==> config.mk <==
export PLATFORM = ihp-sg13g2
export DESIGN_NAME = elevator
export DESIGN_NICKNAME = d
export VERILOG_FILES = /design/src/rtl/elevator_pkg.sv /design/src/rtl/elevator.sv
export SDC_FILE = /design/constraint.sdc
export NUM_CORES = 1
export LEC_CHECK = 0
export BUFFER_PORTS_ARGS = -buffer_cell sg13g2_buf_2
export CORE_AREA = 22 22 85 88
export CTS_CLUSTER_DIAMETER = 150
export CTS_CLUSTER_SIZE = 5
export DETAILED_ROUTE_END_ITERATION = 10
export DIE_AREA = 0 0 107 110
export PLACE_DENSITY = 0.42
export SLEW_MARGIN = 20
export SYNTH_ARGS = -nofsm -noshare
export SYNTH_HDL_FRONTEND = slang
export SYNTH_SLANG_ARGS = --single-unit
==> constraint.sdc <==
create_clock -name clk -period 1.8 [get_ports clk]
set_input_delay 0.27 -clock clk [delete_from_list [all_inputs] [get_ports clk]]
set_output_delay 0.27 -clock clk [all_outputs]
set_load 0.05 [all_outputs]
==> src/rtl/elevator_pkg.sv <==
// Shared types and constants for the single-car elevator engine and the
// dual-elevator system built on top of it.
package elevator_pkg;

  typedef enum logic [1:0] {
    IDLE      = 2'd0,
    MOVE_UP   = 2'd1,
    MOVE_DOWN = 2'd2,
    DOOR_OPEN = 2'd3
  } state_e;

  typedef logic [1:0] floor_t;

  localparam int     NUM_FLOORS = 4;
  localparam floor_t TOP_FLOOR  = 2'd3;

endpackage

==> src/rtl/elevator.sv <==
// Single-car elevator controller: accepts one request while idle, steps the
// car a floor per FLOOR_TICKS cycles, then holds the door for DOOR_TICKS.
module elevator
  import elevator_pkg::*;
#(
  parameter int FLOOR_TICKS = 4,
  parameter int DOOR_TICKS  = 3
) (
  input  logic       clk,
  input  logic       rst_n,
  input  logic [1:0] target_floor,
  input  logic       move_enable,
  output logic [1:0] current_floor,
  output logic       door_open,
  output logic       moving_up,
  output logic       moving_down,
  output logic       elevator_busy
);

  localparam int TMAX = (FLOOR_TICKS > DOOR_TICKS) ? FLOOR_TICKS : DOOR_TICKS;
  localparam int TW   = (TMAX > 1) ? $clog2(TMAX) : 1;

  localparam logic [TW-1:0] FLOOR_LAST = TW'(FLOOR_TICKS - 1);
  localparam logic [TW-1:0] DOOR_LAST  = TW'(DOOR_TICKS - 1);

  state_e        state_q, state_d;
  floor_t        floor_q, floor_d;
  floor_t        tgt_q, tgt_d;
  logic [TW-1:0] timer_q, timer_d;
  logic          move_enable_q;
  logic          req;
  floor_t        floor_up, floor_dn;

  assign req      = move_enable & ~move_enable_q;
  assign floor_up = floor_q + 2'd1;
  assign floor_dn = floor_q - 2'd1;

  always_ff @(posedge clk or negedge rst_n) begin
    if (!rst_n) begin
      state_q       <= IDLE;
      floor_q       <= '0;
      tgt_q         <= '0;
      timer_q       <= '0;
      move_enable_q <= 1'b0;
    end else begin
      state_q       <= state_d;
      floor_q       <= floor_d;
      tgt_q         <= tgt_d;
      timer_q       <= timer_d;
      move_enable_q <= move_enable;
    end
  end

  // One timer serves both travel and door hold; it is cleared on every state change.
  always_comb begin
    state_d = state_q;
    floor_d = floor_q;
    tgt_d   = tgt_q;
    timer_d = timer_q;
    unique case (state_q)
      IDLE: begin
        if (req) begin
          tgt_d   = target_floor;
          timer_d = '0;
          if (target_floor > floor_q)      state_d = MOVE_UP;
          else if (target_floor < floor_q) state_d = MOVE_DOWN;
          else                             state_d = DOOR_OPEN;
        end
      end
      MOVE_UP: begin
        if (timer_q == FLOOR_LAST) begin
          floor_d = floor_up;
          timer_d = '0;
          if (floor_up == tgt_q) state_d = DOOR_OPEN;
        end else begin
          timer_d = timer_q + TW'(1);
        end
      end
      MOVE_DOWN: begin
        if (timer_q == FLOOR_LAST) begin
          floor_d = floor_dn;
          timer_d = '0;
          if (floor_dn == tgt_q) state_d = DOOR_OPEN;
        end else begin
          timer_d = timer_q + TW'(1);
        end
      end
      DOOR_OPEN: begin
        if (timer_q == DOOR_LAST) begin
          timer_d = '0;
          state_d = IDLE;
        end else begin
          timer_d = timer_q + TW'(1);
        end
      end
      default: state_d = IDLE;
    endcase
  end

  assign current_floor = floor_q;
  assign door_open     = (state_q == DOOR_OPEN);
  assign moving_up     = (state_q == MOVE_UP);
  assign moving_down   = (state_q == MOVE_DOWN);
  assign elevator_busy = (state_q != IDLE);

endmodule

# Word level (Yosys, flattened, before mapping)
# Cells that the tools add are included.
# op_classes
n_addsub	3
n_lt_le_gt_ge	2
eq_ne	13
n_mux	16
n_bitwise	2
reduce_logical	7
# ops
operator	count
$mux 2	12
$ne 2x1->1 const B	5
$eq 2x2->1 const B	4
$pmux 2 s4	1
$pmux 2 s3	1
$reduce_and 6->1	1
$add 2x1->2 const B	2
$eq 2x2->1	2
$pmux 2 s2	1
$reduce_bool 2->1	2
$reduce_and 3->1	1
$eq 2x1->1 const B	1
$gt 2x2->1	1
$logic_not 2->1	1
$lt 2x2->1	1
$ne 2x2->1 const B	1
$reduce_and 2->1	1
$reduce_or 2->1	1
$sub 2x1->2 const B	1
$and 1x1->1	1
$mux 1	1
$not 1->1	1
# word_totals
regBits	9
input_bits	5
out_inout_bits	6
word_cells	48

# Longest topological paths before layout
# Gate-level depths: netlist (run 1).
# logic_depth
depth_word	5
depth_mapped	4
depth_no_buf	4

# Least setup slack after synthesis (run 1)
# No wires, ideal clock.
# synth_timing
kind	register to register
start	register state_q[0]
end	register timer_q[0]
setup_ns	0.123
arrival_time_ns	0.996
required_ns	1.677
setup_slack_ns	0.680
stages_incl_launch_ff	5
path_buffers	0
synth_period_minus_slack_ns	1.120
path_cell_list	dfrbpq_1 inv_1 nor2_1 a21oi_1 mux2_2
# synth_lines
item	line_no	rtl
from (decl)	elevator.sv:26	state_e state_q, state_d;
from (signal assigned)	elevator.sv:46	state_q <= state_d;
$eq 2x2->1	--	
net door_open	elevator.sv:14	output logic door_open,
$pmux 2 s3	elevator.sv:60	unique case (state_q)
to (signal assigned)	elevator.sv:49	timer_q <= timer_d;
to (decl)	elevator.sv:29	logic [TW-1:0] timer_q, timer_d;
# The timed path passes the listed nets, and every way through them passes these cells.
# A chain may end at the register's enable or synchronous reset.

# Worst setup path after layout (run 1)
# layout_timing
start	register state_q[0]
end	output port door_open
# layout_via
elab_chain_len	1
# layout_rtl
item	line_no	rtl
$eq 2x2->1	elevator.sv:101	assign door_open = (state_q == DOOR_OPEN);
to (decl)	elevator.sv:14	
# Every way passes these cells.

==> results of run 1 <==
## final cells by class
type / count / area, sq um
timing repair buffer: 11 / 98.0
clock inverter: 1 / 5.44
clock buffer: 3 / 27.2
multi-input combinational: 42 / 474
fill: 301 / 2980
inverter: 3 / 16.3
sequential: 9 / 441
## logic make-up after synthesis
logic type | Yosys count | share of synthesized area
XOR/XNOR | 6 | 0.0936
multiplexers | 4 | 0.0799
buffers and inverters | 3 | 0.0175
flip-flops | 9 | 0.474
AO/OA/AOI/OAI | 11 | 0.129
AND/OR/NAND/NOR | 21 | 0.207
## per-layer routing
layer   GRT usage  part of all wire  vias to the layer above
Metal4          0            0.0095                        0
Metal5          0                 0                        -
Metal2     0.0523              0.53                      179
Metal1          -                 -                      224
Metal3     0.0369              0.46                        4
## flip-flops by register name, summed over array words and instances (netlist names)
signal,count
move_enable_q,1
current_floor,2
tgt_q,2
state_q,2
timer_q,2
## worst register-to-register path, stage by stage (launching register included)
cell      delay (ns)
dfrbpq_1        0.28
xor2_1          0.19
nand4_1         0.13
or2_1           0.14
a21oi_2         0.06
## stage by stage
step	hold WS [ns]	cells	total power [uW]	area (sq um)	worst slack, ns
after floorplan	0.302	54	773	931	0.680
after global placement	0.319	65	885	1030	0.844
after detailed placement	0.322	65	879	1030	0.858
after CTS	0.200	69	956	1060	0.656
after global routing	0.198	69	1000	1060	0.599
final	0.205	69	948	1060	0.667
## worst max-delay path by stage
stage / startpoint / end / depth (start not counted)
after floorplan: state_q[0]$_DFFE_PN0P_ / timer_q[0]$_DFFE_PN0P_ / 4
after global placement: state_q[0]$_DFFE_PN0P_ / door_open / 3
after detailed placement: state_q[0]$_DFFE_PN0P_ / door_open / 3
after CTS: state_q[0]$_DFFE_PN0P_ / door_open / 3
after global routing: state_q[0]$_DFFE_PN0P_ / door_open / 3
final: state_q[0]$_DFFE_PN0P_ / door_open / 3
## cell usage after synthesis (2+ instances only)
| cell | n | share of area |
|---|---|---|
| nor2b_2 | 2 | 0.027 |
| a221oi_1 | 2 | 0.031 |
| o21ai_1 | 3 | 0.029 |
| xor2_1 | 4 | 0.062 |
| nand2b_1 | 2 | 0.019 |
| nand4_1 | 2 | 0.023 |
| mux2_1 | 3 | 0.058 |
| nand2_1 | 3 | 0.023 |
| inv_1 | 3 | 0.018 |
| a21oi_1 | 4 | 0.039 |
| nor2b_1 | 5 | 0.049 |
| nor2_1 | 4 | 0.031 |
| dfrbpq_1 | 9 | 0.47 |
| xnor2_1 | 2 | 0.031 |
## power by group
part	internal [uW]	switching, uW
clock network	34.8	44.2
logic	183	217
registers	389	80.0
total	607	341
==> flow_results.org, run 1 <==
** Yosys
- Number of synthesis warnings :: 1
- Area of the mapped netlist :: 931 sq um
- The average instance in the mapped netlist occupies 17.2 sq um.
- Synthesized instance count :: 54
- Number of distinct library cells after synthesis :: 20
- Post-synthesis net count :: 59
- The share of the Yosys chip area taken by registers is 0.474.
- Dominant register cell in the synthesized netlist :: dfrbpq_1
- The synthesized design contains 9 register bits.

** Die
- Die outline area :: 11,800 sq um
- The floorplan step set the die height to 110 microns.
- For this configuration, the core starts out at a cell density of 0.230.
- Floorplan row count :: 17
- Across the placement rows, the number of tap cells is 0.
- I/O pin cnt :: 11
- The core region is 4040 sq um.
- The die is 107 microns wide.

** Finish
- N_diodes :: 0
- Final-stage net count :: 75
- In the layout the commonest cells are 13 x buf_2, 9 x dfrbpq_1, 5 x nor2b_1.
- Relative to the synthesized area, the layout overhead comes to 14.0%.
- Final Util :: 0.263
- In the final layout, the share of cells above drive strength 1 is 0.246.
- Commonest non-fill, non-tap cell in the layout :: buf_2

** Setup path
- Series of cell instances along the critical path :: inv_1 -> nor2_1 -> buf_2
- The largest single stage delay on the critical path is 0.28 ns.
- The largest individual stage delay along the critical path comes from the cell dfrbpq_1.
- Data arrives at the worst endpoint at 0.86 ns.
- The worst setup path is captured at an output port.
- STA classifies the critical path startpoint as a flop.
- Along the worst path, the maximum fanout reaches 8.
- The worst setup path is of the reg2out kind.
- Critical R2R Launch :: current_floor[0]$_DFFE_PN0P_
- Kind of cell adding the most delay to the critical path :: buffers and inverters
- Setup slack of the worst register-to-register path :: 0.90 ns
- Together, buffers and inverters on the worst path number 2.
- Capture point of the worst reg-to-reg path :: state_q[0]$_DFFE_PN0P_
- For the worst setup path, the data required time is 1.53 ns.
- The number of cells on the worst reg-to-reg path is 4.

** Hold path
- Along the worst hold path, the cell count comes to 1.
- Worst hold path endpoint :: move_enable_q$_DFF_PN0_
- Hold/Removal Path Class :: in2reg
- The startpoint identified for the worst hold timing path is move_enable.

** Clocking
- Clk slew on worst S/H paths :: 0.06 ns
- At the later pin of the worst-skew pair, clock insertion delay measures 0.16 ns.
- In this run the number of H-tree levels came out at 1.
- The clock passes through at most 2 buffers.
- Once the clock tree was built, the resizer swapped 0 gates to a different size.
- Number of hold buffers added after cts :: 0
- TritonCTS built the clock tree.
- For this design, the sink count on the clock tree is 9.
- Number of CTS-inserted buffers :: 3
- The root buffer cell chosen for the clock tree is buf_2.
- Post-CTS setup repair buffer count :: 0

** STA
- Number of max-fanout violations in the final report :: 0
- Total of endpoints with negative setup slack in the final report :: 0
- Adding up every negative setup slack in the final design gives 0 ns.
- Period utilisation layout :: 0.630
- Fmax :: 882 MHz
- The clock arrives with 0.0102 ns of skew.
- For the finished layout, the period the worst path requires is 1.13 ns.
- The number of hold-slack violations in the final timing report came to 0.
- Setup repair after global routing left no endpoint under its margin.
- The count of pins over their slew limit came to 0.
- Normalized max-slew margin :: 0.931
- For the pin with the worst max-slew slack, the measured transition is 0.173 ns.

** Route
- The detailed router put a total of 891 microns of wire on Metal2.
- DR DRC count :: 0
- In this run the remaining antenna-violating nets after routing total 0.
- Sum of Metal3 wire segment lengths after detailed routing :: 775 microns
- For this block, the via count after detailed routing is 407.
- After detailed routing, the total wire length is 1.68 mm.
- Dividing the detail-routed wire length by the instance count gives 24.4 microns.
- Vias per std cell :: 5.90
- Initial DRC Count :: 40
- In the detailed route, the total length drawn on Metal4 is 16 microns.
- First-pass iteration count of the detailed router :: 4

** Place
- DPL Wire Length :: 1.39 mm
- Buffers placed on the I/O ports in this run total 10.
- Gpl congestion :: 0.467

** GRT
- First-pass GRT wire length :: 2.68 mm
- Number of antenna violations at the first check in global routing :: 0
- Entering global routing, the biggest net connects 9 pins.
- Total routing usage reported by global routing :: 0.0219
- Summed over all layers, the global routing overflow is 0.
- Via count of the first global-routing pass :: 434

** Pwr
- Maximum vdd drop :: 2.50 mV
- The analysis attributes to cell leakage a power of 0.186 uW.
- Dividing total power by cell area gives a power density of 893 nW/um^2.

** Run status
- The run finished with clean final reports.

** Run
- Across the run, the number of max-cap violations was 0.
Note: power is estimated with default switching activity, not from simulation.
==> run 2: changes to the inputs <==
==> constraint.sdc (replaced) <==
create_clock -name clk -period 1.05 [get_ports clk]
set_input_delay 0.1575 -clock clk [delete_from_list [all_inputs] [get_ports clk]]
set_output_delay 0.1575 -clock clk [all_outputs]
set_load 0.05 [all_outputs]
==> run 2 against run 1 <==
Critical path depth decreased by 1; critical path type unchanged; clock skew decreased by 0.0063 ns; register-to-register slack got worse by 0.76 ns; sequential cell count unchanged; global-route usage increased by 0.21 points; final area increased by 0.86%; largest power group unchanged; clock power increased by 76%; hold slack got worse by 0.12 ns; critical endpoint is now moving_up; combinational power increased by 73%.
==> flow_results.org, run 2 (same netlist as run 1, synthesis figures left out) <==
** GRT
- Grt ovf :: 0 (unchanged)
- Maximum number of pins on one net before global-route repair :: 9 (unchanged)
- Total routing usage reported by global routing :: 0.0240 (+0.00207)
- First-pass GRT wire length :: 2.87 mm (+7.0%)
- Number of antenna violations at the first check in global routing :: 0 (unchanged)
- Via count of the first global-routing pass :: 450 (+3.7%)

** Finish
- The layout cell share with drive strength beyond 1 was 0.290 (+0.0435).
- N_diodes :: 0 (unchanged)
- Non-filler instance count after layout :: 69 (unchanged)
- Final Instance Area :: 1070 sq um (+0.86%)
- Leaving out fill and tap cells, the most frequent cells in the layout are 13 x buf_2, 9 x dfrbpq_1, 5 x nor2b_1.
- The library cell used most frequently in the layout, excluding fill and tap cells, is buf_2.
- Final-stage net count :: 75 (unchanged)
- The area growth from synthesis to layout is 15.0%.

** Route
- The detailed-route wire length was 1.83 mm (+8.4%).
- The sum of Metal3 wire segment lengths after detailed routing was 814 microns (+5.0%).
- First-pass iteration count of the detailed router :: 4 (unchanged)
- Initial DRC Count :: 14 (-65%)
- Routed vias :: 422 (+3.7%)
- Vias per std cell :: 6.12 (+3.7%)
- Avg WL per Cell :: 26.4 microns (+8.4%)
- Number of nets with antenna violations after routing :: 0 (unchanged)
- The length of routed wiring on Metal2 was 993 microns (+11%).
- The total DRC errors in the routed layout was 0 (unchanged).
- Metal4 wire length :: 16 microns (unchanged)

** Clocking
- The clock latency on the worst-skew pair is 0.16 ns (about the same).
- TritonCTS built the clock tree.
- The CTS buffer count was 3 (unchanged).
- The maximum clock path buffer count came to 2 (unchanged).
- Root buffer selected by CTS :: buf_2
- Clock sinks :: 9 (unchanged)
- The H-tree depth reported by CTS is 1 (unchanged).
- The post-CTS setup-driven buffer insertion count is 0 (unchanged).
- Clk slew on worst S/H paths :: 0.06 ns (about the same)

** Setup path
- STA classifies the critical path endpoint as an output port.
- For this design, the slowest cell found on the critical path is dfrbpq_1.
- Among cell families on the critical path, the largest total delay comes from flip-flops.
- The peak fanout along the critical path came to 8 (unchanged).
- Worst setup path class :: reg2out
- The endpoint arrival time on the critical path was 0.81 ns (-0.05 ns).
- Walking the worst path, the cells encountered are nor2b_2 -> buf_2.
- The worst setup path is launched from a flop.
- The required time reported for the critical path endpoint is 0.89 ns (-0.64 ns).
- The buffer and inverter count on the worst path was 1 (-1).
- Delay of the slowest cell on the worst path :: 0.29 ns (about the same)

** STA
- Number of max-fanout violations in the final report :: 0 (unchanged)
- Setup repair after global routing missed its margin :: no
- The slew at the pin with the worst max-slew slack is 0.261 ns (+0.0876 ns).
- The count of pins over their slew limit is 0 (unchanged).
- In the finished design, the share of the clock period the worst path needs comes to 0.924.
- Static timing analysis puts the maximum clock frequency at 1030 MHz.
- The total negative slack for setup checks was 0 ns (unchanged).
- The worst path needs 0.970 ns of the cycle, external delays included.
- The count of final setup violators is 0 (unchanged).
- Hold violation total from the final report :: 0 (unchanged)
- Clk_skew :: 0.00391 ns (-0.00630 ns)
- The worst slew margin relative to its limit was 0.896 (-0.0349).

** Place
- Post-DP Area :: 1030 sq um (+0.35%)
- The number of placed cells counting well taps was 65 (unchanged).
- The number of input and output port buffers inserted came to 10 (unchanged).
- DPL Wire Length :: 1.46 mm (+5.2%)
- The placer's final routability congestion estimate came to 0.467 (about the same).

** Pwr
- Leakage :: 0.188 uW (+0.76%)
- Overall power of the completed layout :: 1640 uW (+73%)
- Total power per unit cell area :: 1530 nW/um^2 (+72%)
- Maximum vdd drop :: 2.84 mV (+14%)

** Die
- I/O pin cnt :: 11 (unchanged)
- The count of inserted tapcells was 0 (unchanged).
- The die height came to 110 microns (unchanged).
- The total number of placement rows was 17 (unchanged).
- The area of the core is 4040 sq um (unchanged).
- The horizontal die dimension is 107 microns (unchanged).
- The starting density of the core was 0.230 (unchanged).
- The die area is 11,800 sq um (unchanged).

** Run
- The count of maximum capacitance violations is 0 (unchanged).

** Hold path
- The path class of the tightest hold or removal check is in2reg.

** Run status
- Status :: finished, final reports clean
==> run 2: changes by cell type in the layout (fill, tap and decap cells not counted) <==
cell	change
inv_1	-1
nor2_1	-2
nor2_2	+2
inv_2	+1
==> run 2: cell type report <==
type / count / area, sq um
Timing Repair Buffer: 11 / 98.0
Fill cell: 292 / 2970
Multi-Input combinational cell: 42 / 481
Clock buffer: 3 / 27.2
Clock inverter: 1 / 5.44
Inverter: 3 / 18.1
Sequential cell: 9 / 441
==> run 2: report_power, final <==
part	switching (uW)	internal [uW]
combinational	375	318
sequential	144	666
clock	79.3	59.8
total	598	1040
==> run 2: repair_timing <==
action                     4_1_cts  5_1_grt
setup endpoints to repair        0        2
resized for setup                0        2
hold buffers                     0        0
==> run 2: layer usage <==
metal	global-route usage	share of wire
Metal4	0	0.0088
Metal2	0.0600	0.54
Metal3	0.0382	0.45
Metal5	0	0
==> run 2: final timing paths <==
kind                                         from                            to  slack [ns]  cells after the start
max                        state_q[0]$_DFFE_PN0P_                     moving_up        0.08                      2
min                                   move_enable       move_enable_q$_DFF_PN0_        0.09                      1
max reg2reg                state_q[0]$_DFFE_PN0P_  current_floor[1]$_DFFE_PN0P_        0.14                      4
min reg2reg                  tgt_q[0]$_DFFE_PN0P_          tgt_q[0]$_DFFE_PN0P_        0.33                      1
max in group asynchronous                   rst_n        timer_q[1]$_DFFE_PN0P_        0.57                      2
min in group asynchronous                   rst_n  current_floor[0]$_DFFE_PN0P_        0.15                      1
==> run 2: metrics by stage <==
stage          utilization  hold slack (ns)  worst slack [ns]
6_report             0.265           0.0863            0.0797
5_1_grt              0.265           0.0718           0.00865
4_1_cts              0.264           0.0826            0.0456
3_5_place_dp         0.256            0.256             0.175
3_3_place_gp         0.256            0.254             0.141
2_1_floorplan            -            0.190            0.0639
==> run 2: worst register-to-register path: stages (launching register included) <==
cell and delay [ns]:
dfrbpq_1 0.29, nor2b_2 0.19, mux2_1 0.12, nand3_1 0.09
xnor2_1 0.11
